--- src/rtl/platform_level_interrupt_controller__gateway.sv ---
`default_nettype none
// ============================================================================
// Module   : platform_level_interrupt_controller__gateway
// Brief    : Per-source interrupt gateway bank. Turns raw level- or
//            edge-signalled device lines into pending bits (ip) and
//            terminates the claim/complete handshake. Source i has ID i+1.
//            ID 0 is reserved and means "no interrupt".
//            Optional feature macro: PLIC_GATEWAY_EDGE_COUNT_EN.
//            It adds an 8-bit saturating per-source counter that remembers
//            edges which arrive while the source is busy.
// Revision : 1.0 - initial release
// ============================================================================
module platform_level_interrupt_controller__gateway #(
    parameter int NUM_SOURCES = 32
) (
    input  logic                   clk,
    input  logic                   rst,
    input  logic [NUM_SOURCES-1:0] src,
    input  logic [NUM_SOURCES-1:0] edge_sel,
    input  logic                   claim_valid,
    input  logic [9:0]             claim_id,
    input  logic                   complete_valid,
    input  logic [9:0]             complete_id,
    output logic [NUM_SOURCES-1:0] ip,
    output logic [NUM_SOURCES-1:0] claimed
);

    // One-hot per-source gateway state.
    typedef enum logic [2:0] {
        ST_IDLE    = 3'b001,
        ST_PENDING = 3'b010,
        ST_CLAIMED = 3'b100
    } gw_state_t;

    // Previous value of every raw line, used for rising-edge detection.
    logic [NUM_SOURCES-1:0] src_q;

    // Sample the raw lines once per cycle for edge detection.
    always_ff @(posedge clk) begin
        if (rst) begin
            src_q <= '0;
        end else begin
            src_q <= src;
        end
    end

    for (genvar i = 0; i < NUM_SOURCES; i++) begin : g_src
        // IDs outside 1..NUM_SOURCES never match any source, so they are
        // ignored without any explicit range check.
        localparam logic [9:0] SRC_ID = 10'(i + 1);

        gw_state_t state;
        logic      pend_r;
        logic      clm_r;
        logic      claim_hit;
        logic      complete_hit;
        logic      rise;
        logic      req;

        assign claim_hit    = claim_valid    && (claim_id    == SRC_ID);
        assign complete_hit = complete_valid && (complete_id == SRC_ID);
        assign rise         = src[i] & ~src_q[i];

`ifdef PLIC_GATEWAY_EDGE_COUNT_EN
        logic [7:0] cnt;
        logic       busy;

        // An edge only counts when it cannot act right away: the source is
        // pending, or claimed without its complete arriving this cycle (a
        // complete-cycle edge re-pends the source directly instead).
        assign busy = (state == ST_PENDING) ||
                      ((state == ST_CLAIMED) && !complete_hit);

        assign req = edge_sel[i] ? (rise | (cnt != 8'd0)) : src[i];

        // Saturating edge counter; cleared while the source is level mode.
        always_ff @(posedge clk) begin
            if (rst) begin
                cnt <= 8'd0;
            end else if (!edge_sel[i]) begin
                cnt <= 8'd0;
            end else if ((state == ST_CLAIMED) && complete_hit && !rise &&
                         (cnt != 8'd0)) begin
                cnt <= cnt - 8'd1;
            end else if (rise && busy && (cnt != 8'hFF)) begin
                cnt <= cnt + 8'd1;
            end
        end
`else
        assign req = edge_sel[i] ? rise : src[i];
`endif

        // Gateway state machine with registered ip / claimed outputs.
        always_ff @(posedge clk) begin
            if (rst) begin
                state  <= ST_IDLE;
                pend_r <= 1'b0;
                clm_r  <= 1'b0;
            end else begin
                case (state)
                    ST_IDLE: begin
                        if (req) begin
                            state  <= ST_PENDING;
                            pend_r <= 1'b1;
                            clm_r  <= 1'b0;
                        end
                    end
                    ST_PENDING: begin
                        // No retraction: a pending source waits for its claim
                        // even if a level line drops.
                        if (claim_hit) begin
                            state  <= ST_CLAIMED;
                            pend_r <= 1'b0;
                            clm_r  <= 1'b1;
                        end
                    end
                    ST_CLAIMED: begin
                        if (complete_hit) begin
                            if (req) begin
                                state  <= ST_PENDING;
                                pend_r <= 1'b1;
                                clm_r  <= 1'b0;
                            end else begin
                                state  <= ST_IDLE;
                                pend_r <= 1'b0;
                                clm_r  <= 1'b0;
                            end
                        end
                    end
                    default: begin
                        state  <= ST_IDLE;
                        pend_r <= 1'b0;
                        clm_r  <= 1'b0;
                    end
                endcase
            end
        end

        assign ip[i]      = pend_r;
        assign claimed[i] = clm_r;
    end

endmodule
`default_nettype wire
--- config.mk ---
export PLATFORM = asap7
export DESIGN_NAME = platform_level_interrupt_controller__gateway
export DESIGN_NICKNAME = d
export VERILOG_FILES = /design/src/rtl/platform_level_interrupt_controller__gateway.sv
export SDC_FILE = /design/constraint.sdc
export NUM_CORES = 1
export LEC_CHECK = 0
export BUFFER_PORTS_ARGS = -buffer_cell BUFx2_ASAP7_75t_R
export CAP_MARGIN = 20
export CORE_MARGIN = 1
export CORE_UTILIZATION = 30
export CORNER = TC
export CTS_BUF_LIST = BUFx4_ASAP7_75t_R BUFx8_ASAP7_75t_R BUFx16f_ASAP7_75t_R
export CTS_CLUSTER_DIAMETER = 50
export DETAILED_ROUTE_END_ITERATION = 7
export GPL_TIMING_DRIVEN = 0
export HOLD_SLACK_MARGIN = 6.0
export PLACE_DENSITY = 0.61
export SYNTH_ARGS = -nofsm -noshare
export SYNTH_HDL_FRONTEND = slang
export SYNTH_SLANG_ARGS = --single-unit
--- constraint.sdc ---
# times in ps, capacitances in fF
create_clock -name clk -period 600 [get_ports clk]
set_clock_uncertainty 10 [all_clocks]
set_input_delay 30 -clock clk [delete_from_list [all_inputs] [get_ports clk]]
set_output_delay 30 -clock clk [all_outputs]
set_load 0.5 [all_outputs]
## Word-level counts from Yosys, hierarchy flattened

Cells that the tools add are included.

- RAM bits: 0
- Output and inout port bits: 64
- Bits in read-only memories: 0
- Memories kept: 0
- Word-level logic and storage cells: 993
- Bits in latches: 0
- Register bits after elaboration: 192
- Input bits: 88

- Bitwise gates (word level): 64
- Reduce and logical (&&, ||, !) cells: 96
- Div/mod/pow operators: 0
- Equal/unequal tests: 256
- Muxes and demuxes: 480
- Shift operators: 0
- Add/subtract/negate cells: 0
- $mul: 0
- Order comparisons: 0

Operators by type and width:

| cell | number |
|---|---|
| 10-bit by 5-bit == test with 1-bit output, second input constant | 32 |
| 3-bit two-way mux | 96 |
| 3-bit case mux with 3 select lines | 32 |
| 1-bit two-way mux | 256 |
| 2-bit != test, second input constant | 96 |
| 1-bit case mux with 3 select lines | 64 |
| 10-bit by 4-bit == test with 1-bit output, second input constant | 16 |
| 3-bit by 1-bit == test with 1-bit output, second input constant | 32 |
| 3-bit by 2-bit == test with 1-bit output, second input constant | 32 |
| 3-bit == test, second input constant | 32 |
| 3-bit AND reduction | 32 |
| 10-bit by 3-bit == test with 1-bit output, second input constant | 8 |
| 1-bit logical AND | 64 |
| 2-bit two-way mux | 32 |
| 10-bit by 2-bit == test with 1-bit output, second input constant | 4 |
| 1-bit bitwise AND | 32 |
| 1-bit NOT | 32 |
| 10-bit by 1-bit == test with 1-bit output, second input constant | 2 |
| 10-bit by 6-bit == test with 1-bit output, second input constant | 2 |

## Longest topological paths before layout

Gate-level depths: netlist (run 1).

- Word-level depth: 6
- Mapped depth: 6
- Mapped depth without buffers: 5

## Worst setup path before layout (run 1)

Ideal clock, no wire load.

- Path kind: input -> register
- Start point: in complete_id[8]
- End point: reg g_src[26].pend_r
- Path slack: 335.9 ps
- Arrival: 233.6 ps
- Buffers on the path: 1
- Stages on the path: 6
- Setup time: 20.5 ps
- Data required time: 569.5 ps
- Cell sequence: OR3x1 -> OR5x1 -> BUFx6f -> OR3x1 -> NAND3x1 -> AND4x2

- Longest elaborated chain between the ends: 4

Ends and longest elaborated chain:

| item | RTL line | text |
|---|---|---|
| from (decl) | 23 | `input logic [9:0] complete_id,` |
| 10-bit by 5-bit == test with 1-bit output | 61 | `assign complete_hit = complete_valid && (complete_id == SRC_ID);` |
| 1-bit logical AND | 61 |  |
| 2-bit != test (no source line) | n/a |  |
| 3-bit AND reduction (no source line) | n/a |  |
| to (signal assigned) | 97 | `pend_r <= 1'b0;` |
| to (signal assigned) | 104 | `pend_r <= 1'b1;` |
| to (signal assigned) | 113 | `pend_r <= 1'b0;` |
| to (decl) | 53 | `logic pend_r;` |

No other way between the ends.
A chain may end at the register's enable or synchronous reset.

## Final worst setup path (run 1)

- Start point: reg g_src[9].pend_r
- End point: out ip[9]

RTL lines:

| item | RTL line | text |
|---|---|---|
| from (decl) | 53 |  |
| from (signal assigned) | 97 |  |
| from (signal assigned) | 104 |  |
| from (signal assigned) | 113 |  |
| to (decl) | 24 | `output logic [NUM_SOURCES-1:0] ip,` |

No word-level cell between the ends.

==> key figures, run 1 <==
CTS
  • Clock slew at reported path FFs: 14 ps
  • Clock tree from TritonCTS: done
  • Cts bufs inserted: 17
  • Skew-Pair Late Insertion Delay: 109 ps
  • CTS max path bufs: 2
  • Post-CTS Setup Bufs: 0
  • CTS root buf: BUFx4
  • Sink Count: 128
  • Htree depth: 4

Timing
  • RSZ-0062 raised after global routing: no
  • Worst-Margin Slew: 108.2 ps
  • Final worst slack: 315.4 ps
  • Final Critical Period: 284.6 ps
  • Crit share post-route: 47.43%
  • Relative slew margins: 66.18%
  • Final slew viol count: 0
  • Final setup fails: 0
  • Final Hold Vio Count: 0
  • Setup TNS: 0 ps
  • FMAX: 3.514 GHz

Setup path
  • WP data required: 560 ps
  • Critical Path End Type: primary output
  • CP Class: register to primary output
  • Reg2reg end: g_src[11].state[1]$_SDFFE_PP0P_
  • Worst r2r path cells: 7
  • Worst reg2reg startpoint: g_src[11].state[2]$_SDFFE_PP0P_
  • FF-to-FF setup slack: 338 ps
  • CP Max Fanout: 5
  • Setup crit start kind: register
  • Critical Path AT: 245 ps

Route
  • Initial DRC count: 165
  • DRT Wirelength: 3175 um
  • Vias: 10461
  • Wire length per cell: 1.924 um
  • Routed Antenna Nets: 0
  • Via/cell ratio: 6.340
  • Drt pass-1 iters: 4
  • Drc violations: 0

Layout
  • Final net count: 1585
  • Area delta synth->final: 43.88%
  • Fraction of final layout cells sized beyond drive strength 1: 51.59%
  • N_diodes: 0
  • Final-layout fill cell count: 1934
  • FF+latch area: 37.32 um^2
  • Post-route cell area: 159.4 um^2
  • Multi-input logic area: 60.49 um^2

Yosys
  • Synth warn: 1
  • Asr flop ratio synth: 0%
  • Avg Inst Size Synth: 0.1141 um^2
  • Top-count cell post-synth: INVx1
  • Compound-gate portion of the synthesized area: 25.81%
  • Synth Cell Area: 110.8 um^2
  • XOR/XNOR Fraction of Synth Area: 0.5789%
  • Synth top cells by count: 157 x INVx1, 128 x DFFHQNx1, 81 x BUFx2
  • Syn nets: 1059
  • Post-synthesis adder-cell area fraction: 0%
  • Distinct cells, synth: 30
  • Synth area leaders: DFFHQNx1 34%, INVx1 6.2%, AND2x2 5.8%
  • Seq/Total Area, Yosys: 33.68%
  • Top cell type's share of synthesized area: 33.68%
  • Register bit total from synthesis: 128
  • Largest family of logic cells by synthesized area: simple AND/OR/NAND/NOR gates
  • Simple-gate share of the synthesized area: 28.19%
  • Yosys top cell by area: DFFHQNx1
  • Cells after synthesis: 971
  • Top FF cell, synth: DFFHQNx1

GRT
  • M2 Use GR: 18.33%
  • Grt total ovfl: 0
  • Largest net degree at the start of global routing: 17
  • M4 GRT Util: 2.694%
  • Global routing's busiest layer: M2
  • M3 GRT Util: 17.06%
  • Gr usage total: 8.300%
  • Number of global-route vias before repair: 9554
  • First-pass GRT wire length: 4713 um

Place
  • Input/output buffers: 147
  • GP Congestion: 0.5562
  • Detail Placement HPWL: 2288 um
  • Dpl ws: 298.2 ps
  • Dpl cell area: 125.6 um^2

Die
  • I/O pins: 152
  • Core ar.: 362.3 um^2
  • Row cnt: 70
  • Die width: 21.22 um
  • Die Y: 21.22 um
  • Starting Density: 30.59%
  • Die footprint: 450.3 um^2

Power and ir drop
  • LEAKAGE: 146.8 nW
  • Worst vdd ir: 2.653 mV
  • Pwr Density: 6088 nW/um^2

Hold path
  • Hold Path Origin: complete_id[3]
  • WHS Path Cells: 5
  • Hold Path Class: input port to register
  • Endpoint, Worst Hold: g_src[4].state[0]$_SDFFE_PP1P_

Job
  • Max Cap Violations: 0

Run status
  • Outcome: complete, no violations
## state kept, by name (all words and copies together), names as in the netlist
register / flops
src_q: 32
g_src.state: 76
g_src.pend_r: 19
g_src.clm_r: 1
## critical path, cell delays in order, from the launching register on
cell and delay, ps:
DFFHQNx1 68, INVx1 25, BUFx2 25, BUFx2 18
## stage by stage
step | power [mW] | utilization (%) | hold slack [ps] | cells
2_1_floorplan | 0.4973 | - | 26.05 | 971
3_3_place_gp | 0.5410 | 34.67 | 44.72 | 1258
3_5_place_dp | 0.5427 | 34.67 | 44.74 | 1258
4_1_cts | 0.9619 | 41.98 | -30.17 | 1549
5_1_grt | 0.9996 | 44.01 | 6.209 | 1650
6_report | 0.9707 | 44.01 | 7.479 | 1650
## logic make-up (layout without fill, tap and decap cells)
group,count (synthesis),in the layout
AOI/OAI and AO/OA,255,255
xor gates and xnor gates,4,4
buffers and inverters,240,779
DFF,128,128
and+or+nand+nor,344,344
## how the worst max path moves through the flow
stage               depth (start not counted)                              end  slack [ps]                      startpoint
floorplan                                   6    g_src[26].pend_r$_SDFFE_PP0P_         336                  complete_id[8]
global placement                            7  g_src[31].state[2]$_SDFFE_PP0P_         297                     claim_id[9]
detailed placement                          7  g_src[31].state[2]$_SDFFE_PP0P_         298                     claim_id[9]
CTS                                         3                       claimed[6]         310  g_src[6].state[2]$_SDFFE_PP0P_
global route                                3                           ip[25]         303   g_src[25].pend_r$_SDFFE_PP0P_
finish                                      3                            ip[9]         315    g_src[9].pend_r$_SDFFE_PP0P_
## what timing repair did
action	4_1_cts	5_1_grt
endpoints found under the setup margin	0	0
endpoints found under the hold margin	128	69
resized for setup	0	0
hold buffers	259	101
## cells in the final DEF, fill, tap and decap left out, types with 4 or more instances in the layout
| master | instances |
|---|---|
| OR2x2 | 16 |
| AO22x1 | 5 |
| AO21x1 | 65 |
| AO221x1 | 13 |
| DFFHQNx1 | 128 |
| AOI211x1 | 5 |
| OA211x2 | 19 |
| NAND2x1 | 54 |
| BUFx2 | 588 |
| OR5x1 | 8 |
| OA21x2 | 43 |
| OR4x1 | 23 |
| AND3x1 | 71 |
| OAI21x1 | 49 |
| AND2x2 | 73 |
| AOI21x1 | 48 |
| AND4x1 | 19 |
| BUFx16f | 20 |
| INVx1 | 157 |
| OR3x1 | 52 |
| AOI221x1 | 6 |
| NOR2x1 | 22 |
| XOR2x2 | 4 |
## report_power, final
group	switching [mW]	leakage (nW)	total (mW)	internal, mW
Combinational	0.115	107	0.265	0.150
Sequential	0.0288	28.7	0.324	0.295
Clock	0.130	11.6	0.381	0.251
## routing by layer
metal	vias up	routed length, um	share of wire (%)
M2	5504	1238	39
M5	0	112	3.5
M4	111	263	8.3
M3	543	1561	49
M1	4303	-	-
M7	-	0	0
M6	0	0	0
## layout make-up
| class | count | share of cell area, % |
|---|---|---|
| multi-input cells | 603 | 37.94 |
| flip-flops and latches | 128 | 23.41 |
| repair buffers | 507 | 23.18 |
| clock buffers | 23 | 4.307 |
| inverters | 157 | 4.307 |
| plain buffers | 83 | 3.850 |
| well taps | 140 | 2.560 |
| clock inverters | 9 | 0.4481 |
No activity file was read; power rests on OpenSTA's default activity.
==> run 2, diff against run 1 <==
--- a/config.mk
+++ b/config.mk
@@ -15,7 +15,7 @@
 export DETAILED_ROUTE_END_ITERATION = 7
 export GPL_TIMING_DRIVEN = 0
 export HOLD_SLACK_MARGIN = 6.0
-export PLACE_DENSITY = 0.61
+export PLACE_DENSITY = 0.63
 export SYNTH_ARGS = -nofsm -noshare
 export SYNTH_HDL_FRONTEND = slang
 export SYNTH_SLANG_ARGS = --single-unit
==> constraint.sdc (replaced) <==
# times in ps, capacitances in fF
create_clock -name clk -period 240 [get_ports clk]
set_clock_uncertainty 10 [all_clocks]
set_input_delay 12 -clock clk [delete_from_list [all_inputs] [get_ports clk]]
set_output_delay 12 -clock clk [all_outputs]
set_load 0.5 [all_outputs]
==> key figures, run 2 (synthesis results as in run 1) <==
Run status
  • Outcome: complete, no violations

CTS
  • Cts bufs inserted: 17 (unchanged)
  • CTS max path bufs: 2 (unchanged)
  • Sink Count: 128 (unchanged)
  • Htree depth: 4 (unchanged)
  • Skew-Pair Late Insertion Delay: 108 ps (about the same)
  • Clock slew at reported path FFs: 14 ps (about the same)
  • CTS root buf: BUFx4
  • Clock tree from TritonCTS: done

Layout
  • Most flops, register: g_src.state
  • Max reg flops: 76 (unchanged)
  • Most common cell after layout, fill and taps aside: BUFx2
  • Fraction of final layout cells sized beyond drive strength 1: 57.15% (+5.6 points)
  • Final net count: 1711 (+7.9%)
  • Largest regs: g_src.state (76), src_q (32), g_src.pend_r (19)
  • Post-route cell area: 170.3 um^2 (+6.8%)
  • Area delta synth->final: 53.68%
  • N_diodes: 0 (unchanged)
  • Post-layout util: 47.01% (+3.0 points)
  • Final Instance Count excl. Fillers: 1776 (+7.6%)
  • Most frequent cells in the layout: 613 x BUFx2, 128 x INVx1, 128 x DFFHQNx1

Setup path
  • Reg2reg end: g_src[31].state[0]$_SDFFE_PP1P_
  • CP Max Fanout: 5 (unchanged)
  • Worst r2r path cells: 8 (+1)
  • Worst reg2reg startpoint: g_src[31].state[2]$_SDFFE_PP0P_
  • CP Class: register to register
  • CP max stage delay: 58 ps (-11 ps)
  • Top delay family on crit path: buffers and inverters
  • Critical Path End Type: register
  • Setup crit start kind: register
  • Slowest stage cell, crit path: DFFHQNx1
  • Critical Path AT: 327 ps (+83 ps)
  • FF-to-FF setup slack: 0.4 ps (-338 ps)
  • WP data required: 328 ps (-232 ps)
  • CP Buf/Inv Count: 5 (+2)
  • CP Cell Sequence: INVx2 -> BUFx3 -> BUFx3 -> AND2x2 -> OA211x2 -> BUFx2 -> OAI21x1 -> BUFx2

Die
  • Row cnt: 70 (unchanged)
  • Die Y: 21.22 um (unchanged)
  • I/O pins: 152 (unchanged)
  • Die width: 21.22 um (unchanged)
  • Core ar.: 362.3 um^2 (unchanged)
  • Starting Density: 30.59% (unchanged)
  • Die footprint: 450.3 um^2 (unchanged)

Timing
  • WHS: 5.688 ps (-1.791 ps)
  • Final Hold Vio Count: 0 (unchanged)
  • Worst-Margin Slew: 108.1 ps (-0.1352 ps)
  • Relative slew margins: 66.23% (about the same)
  • FMAX: 4.173 GHz
  • Final worst slack: 0.3861 ps (-315.0 ps)
  • Final slew viol count: 0 (unchanged)
  • Final setup fails: 0 (unchanged)
  • Crit share post-route: 99.84%
  • RSZ-0062 raised after global routing: yes
  • Setup TNS: 0 ps (unchanged)
  • Final Critical Period: 239.6 ps

Power and ir drop
  • Pwr Density: 14540 nW/um^2 (+140%)
  • LEAKAGE: 164.9 nW (+12%)
  • Total power: 2.477 mW (+160%)
  • Worst vdd ir: 6.500 mV (+150%)

GRT
  • Global routing's busiest layer: M3
  • M2 Use GR: 18.34% (about the same)
  • M3 GRT Util: 18.47% (+1.4 points)
  • M4 GRT Util: 3.071% (+0.38 points)
  • First-pass GRT wire length: 4977 um (+5.6%)
  • Largest net degree at the start of global routing: 17 (unchanged)
  • Gr usage total: 8.750% (+0.45 points)
  • Grt total ovfl: 0 (unchanged)
  • Number of global-route vias before repair: 10056 (+5.3%)

Route
  • Vias: 11213 (+7.2%)
  • Via/cell ratio: 6.314 (-0.42%)
  • Initial DRC count: 213 (+29%)
  • Wire length per cell: 1.938 um (+0.69%)
  • Routed Antenna Nets: 0 (unchanged)
  • DRT Wirelength: 3441 um (+8.4%)
  • Drc violations: 0 (unchanged)
  • Drt pass-1 iters: 4 (unchanged)

Hold path
  • Endpoint, Worst Hold: g_src[15].state[2]$_SDFFE_PP0P_
  • WHS Path Cells: 7 (+2)
  • Hold Path Origin: claim_id[4]
  • Hold Path Class: input port to register

Place
  • Input/output buffers: 147 (unchanged)
  • Detail Placement HPWL: 2292 um (+0.18%)
  • GP Congestion: 0.5957 (+7.1%)
  • Dpl cells: 1258 (unchanged)
  • Dpl ws: -39.18 ps (-337.4 ps)
  • Dpl cell area: 125.6 um^2 (unchanged)

Job
  • Max Cap Violations: 0 (unchanged)
==> run 2: changes by cell type in the layout (fill, tap and decap cells not counted), sizes merged <==
| cell | delta |
|---|---|
| BUF | +125 |
| INV | +1 |
==> run 2: where the power goes <==
| part | internal, mW | total [mW] | switching, mW |
|---|---|---|---|
| combinational | 0.429 | 0.750 | 0.322 |
| clock | 0.602 | 0.930 | 0.328 |
| sequential | 0.738 | 0.796 | 0.0577 |
==> run 2: repair_timing <==
action,in CTS,in global routing
setup endpoints to repair,64,25
pin swaps,0,3
setup buffers,84,11
gates resized for setup,33,4
hold buffers,266,189
hold endpoints to repair,128,104
gates cloned,0,0
==> run 2: layout make-up <==
class | instances | area, um^2
timing repair buffer | 697 | 52.28
inverter | 157 | 7.290
clock inverter | 10 | 0.8019
clock buffer | 22 | 6.546
tap | 140 | 4.082
fill | 1869 | 192.0
multi-input combinational | 603 | 60.51
buffer | 19 | 1.473
sequential | 128 | 37.32
==> run 2: worst register-to-register path: stages, from the launching register on <==
cell      delay, ps
DFFHQNx1         58
INVx2            12
BUFx3            18
BUFx3            21
AND2x2           26
OA211x2          33
BUFx2            21
OAI21x1          11
BUFx2            20
==> run 2: worst max-delay path by stage <==
stage	cells past startpoint	slack [ps]	endpoint	from
floorplan	6	0.6	g_src[26].pend_r$_SDFFE_PP0P_	complete_id[8]
global placement	7	-39	g_src[31].state[2]$_SDFFE_PP0P_	claim_id[9]
detailed placement	7	-39	g_src[31].state[2]$_SDFFE_PP0P_	claim_id[9]
CTS	2	-8	ip[16]	g_src[16].pend_r$_SDFFE_PP0P_
global route	2	-8	ip[16]	g_src[16].pend_r$_SDFFE_PP0P_
finish	8	0.4	g_src[31].state[0]$_SDFFE_PP1P_	g_src[31].state[2]$_SDFFE_PP0P_
==> run 2: routing by layer <==
metal  up-vias  part of all wire (%)  wire (um)
M1        4555                     -          -
M2        5937                    37       1256
M3         591                    52       1773
M4         130                   8.5        291
M5           0                   3.5        119
M6           0                     0          0
M7           -                     0          0
==> run 3, diff against run 2 <==
--- a/config.mk
+++ b/config.mk
@@ -7,6 +7,7 @@
 export LEC_CHECK = 0
 export BUFFER_PORTS_ARGS = -buffer_cell BUFx2_ASAP7_75t_R
 export CAP_MARGIN = 20
+export CORE_ASPECT_RATIO = 0.5
 export CORE_MARGIN = 1
 export CORE_UTILIZATION = 30
 export CORNER = TC
==> key figures, run 3 (synthesis results as in run 1) <==
CTS
  • Clock slew at reported path FFs: 12 ps (-2 ps)
  • CTS max path bufs: 2 (unchanged)
  • CTS root buf: BUFx8
  • Cts bufs inserted: 17 (unchanged)
  • Htree depth: 4 (unchanged)
  • Sink Count: 128 (unchanged)
  • Clock tree from TritonCTS: done
  • Skew-Pair Late Insertion Delay: 81 ps (-28 ps)

Route
  • Routed Antenna Nets: 0 (unchanged)
  • Wire length per cell: 2.045 um (+5.5%)
  • Drt pass-1 iters: 4 (unchanged)
  • DRT Wirelength: 3122 um (-9.3%)
  • Drc violations: 0 (unchanged)
  • Initial DRC count: 259 (+22%)
  • Via/cell ratio: 6.804 (+7.8%)
  • Vias: 10390 (-7.3%)

Place
  • Detail Placement HPWL: 2254 um (-1.7%)
  • GP Congestion: 0.6122 (+2.8%)
  • Dpl cell area: 125.2 um^2 (-0.32%)
  • Dpl ws: -32.89 ps (+6.292 ps)
  • Dpl cells: 1244 (-1.1%)
  • Input/output buffers: 147 (unchanged)

Layout
  • Max reg flops: 76 (unchanged)
  • N_diodes: 0 (unchanged)
  • Multi-input logic area: 60.49 um^2 (about the same)
  • Most common cell after layout, fill and taps aside: BUFx2
  • FF+latch area: 37.34 um^2 (about the same)
  • Largest regs: g_src.state (76), src_q (32), g_src.pend_r (19)
  • Final-layout fill cell count: 1693 (-9.4%)
  • Final net count: 1477 (-14%)
  • Most flops, register: g_src.state
  • Area delta synth->final: 36.28%
  • Fraction of final layout cells sized beyond drive strength 1: 48.18% (-9.0 points)
  • Post-route cell area: 151.0 um^2 (-11%)
  • Final Instance Count excl. Fillers: 1527 (-14%)
  • Most frequent cells in the layout: 466 x BUFx2, 153 x INVx1, 127 x DFFHQNx1

GRT
  • Grt total ovfl: 0 (unchanged)
  • Gr usage total: 8.158% (-0.59 points)
  • First-pass GRT wire length: 4769 um (-4.2%)
  • Largest net degree at the start of global routing: 17 (unchanged)
  • Number of global-route vias before repair: 10044 (-0.12%)

Power and ir drop
  • Clock power share: 38.5% (+0.9 points)
  • Psw: 0.6800 mW (-3.9%)
  • LEAKAGE: 138.8 nW (-16%)
  • Sw Ratio: 29.12% (+0.55 points)
  • Worst vdd ir: 6.284 mV (-3.3%)
  • Power Internal: 1.655 mW (-6.4%)
  • Flop pwr share: 34.6% (+2.5 points)
  • Pwr Density: 15460 nW/um^2 (+6.3%)
  • Total power: 2.335 mW (-5.7%)
  • Gate power share: 26.9% (-3.4 points)

Setup path
  • CP Max Fanout: 5 (unchanged)
  • CP Class: register to primary output
  • WP data required: 218 ps (-110 ps)
  • Critical Path End Type: primary output
  • Setup crit start kind: register
  • Critical Path AT: 213 ps (-114 ps)

Die
  • Core ar.: 366.0 um^2 (+1.0%)
  • I/O pins: 152 (unchanged)
  • Row cnt: 50 (-29%)
  • Die Y: 15.59 um (-27%)
  • Die width: 29.18 um (+38%)
  • Starting Density: 30.28% (-0.30 points)
  • Die footprint: 455.0 um^2 (+1.0%)

Timing
  • Final slew viol count: 0 (unchanged)
  • FMAX: 4.257 GHz (+2.0%)
  • Final Hold Vio Count: 0 (unchanged)
  • Crit share post-route: 97.88% (-2.0 points)
  • Final Critical Period: 234.9 ps (-4.711 ps)
  • Final worst slack: 5.097 ps (+4.711 ps)
  • Final setup fails: 0 (unchanged)
  • RSZ-0062 raised after global routing: no
  • Worst-Margin Slew: 82.98 ps (-25.10 ps)
  • WHS: 6.029 ps (+0.3412 ps)
  • Relative slew margins: 74.07% (+7.8 points)

Job
  • Max Cap Violations: 0 (unchanged)

Hold path
  • Hold Path Class: input port to register

Run status
  • Outcome: complete, no violations
run 3: power by group through the flow:
| stage | registers (mW) | clock network, mW | logic, mW |
|---|---|---|---|
| floorplan | 0.819 | 0 | 0.424 |
| global placement | 0.825 | 0 | 0.520 |
| detailed placement | 0.827 | 0 | 0.532 |
| CTS | 0.812 | 0.904 | 0.604 |
| global route | 0.813 | 0.923 | 0.655 |
| finish | 0.809 | 0.899 | 0.628 |
run 3: what timing repair did:
| action | 4_1_cts | 5_1_grt |
|---|---|---|
| hold buffers | 238 | 0 |
| setup buffers | 1 | 13 |
| endpoints found under the setup margin | 1 | 17 |
| resized for setup | 0 | 5 |
| hold endpoints to repair | 111 | 0 |
run 3: metal layers:
metal  wire length, um  global-route usage, %  share of wire, %  vias up
M7                   3                0.08770             0.096        -
M6                   1                      0             0.032        2
M5                 166                  2.818               5.3        4
M4                 201                  1.547               6.4      179
M3                1684                  19.02                54      578
M2                1065                  15.73                34     5541
M1                   -                      -                 -     4086
run 3: cell type report:
type,instances,area share (%)
Buffer,83,4.064
Clock buffer,21,4.170
Clock inverter,10,0.5792
Inverter,157,4.585
Multi-Input combinational cell,603,40.05
Sequential cell,128,24.72
Tap cell,126,2.433
Timing Repair Buffer,399,19.39
run 3: per-stage QoR:
step           utilization [%]  setup TNS [ps]
4_1_cts                  40.94               0
2_1_floorplan                -               0
5_1_grt                  41.27               0
3_5_place_dp             34.22           -1004
6_report                 41.27               0
3_3_place_gp             34.22          -913.5
run 3: path summary, 6_finish.rpt:
path / from / endpoint / slack, ps / depth (start not counted)
max: g_src[0].pend_r$_SDFFE_PP0P_ / ip[0] / 5 / 3
min reg2reg: g_src[30].state[2]$_SDFFE_PP0P_ / g_src[30].state[2]$_SDFFE_PP0P_ / 60 / 1
min: edge_sel[2] / g_src[2].state[0]$_SDFFE_PP1P_ / 6 / 6
max reg2reg: g_src[11].state[2]$_SDFFE_PP0P_ / g_src[11].state[1]$_SDFFE_PP0P_ / 6 / 5
run 3: critical path: stages, from the launching register on:
cell and delay [ps]:
DFFHQNx1 67, INVx1 22, BUFx2 25, BUFx2 18
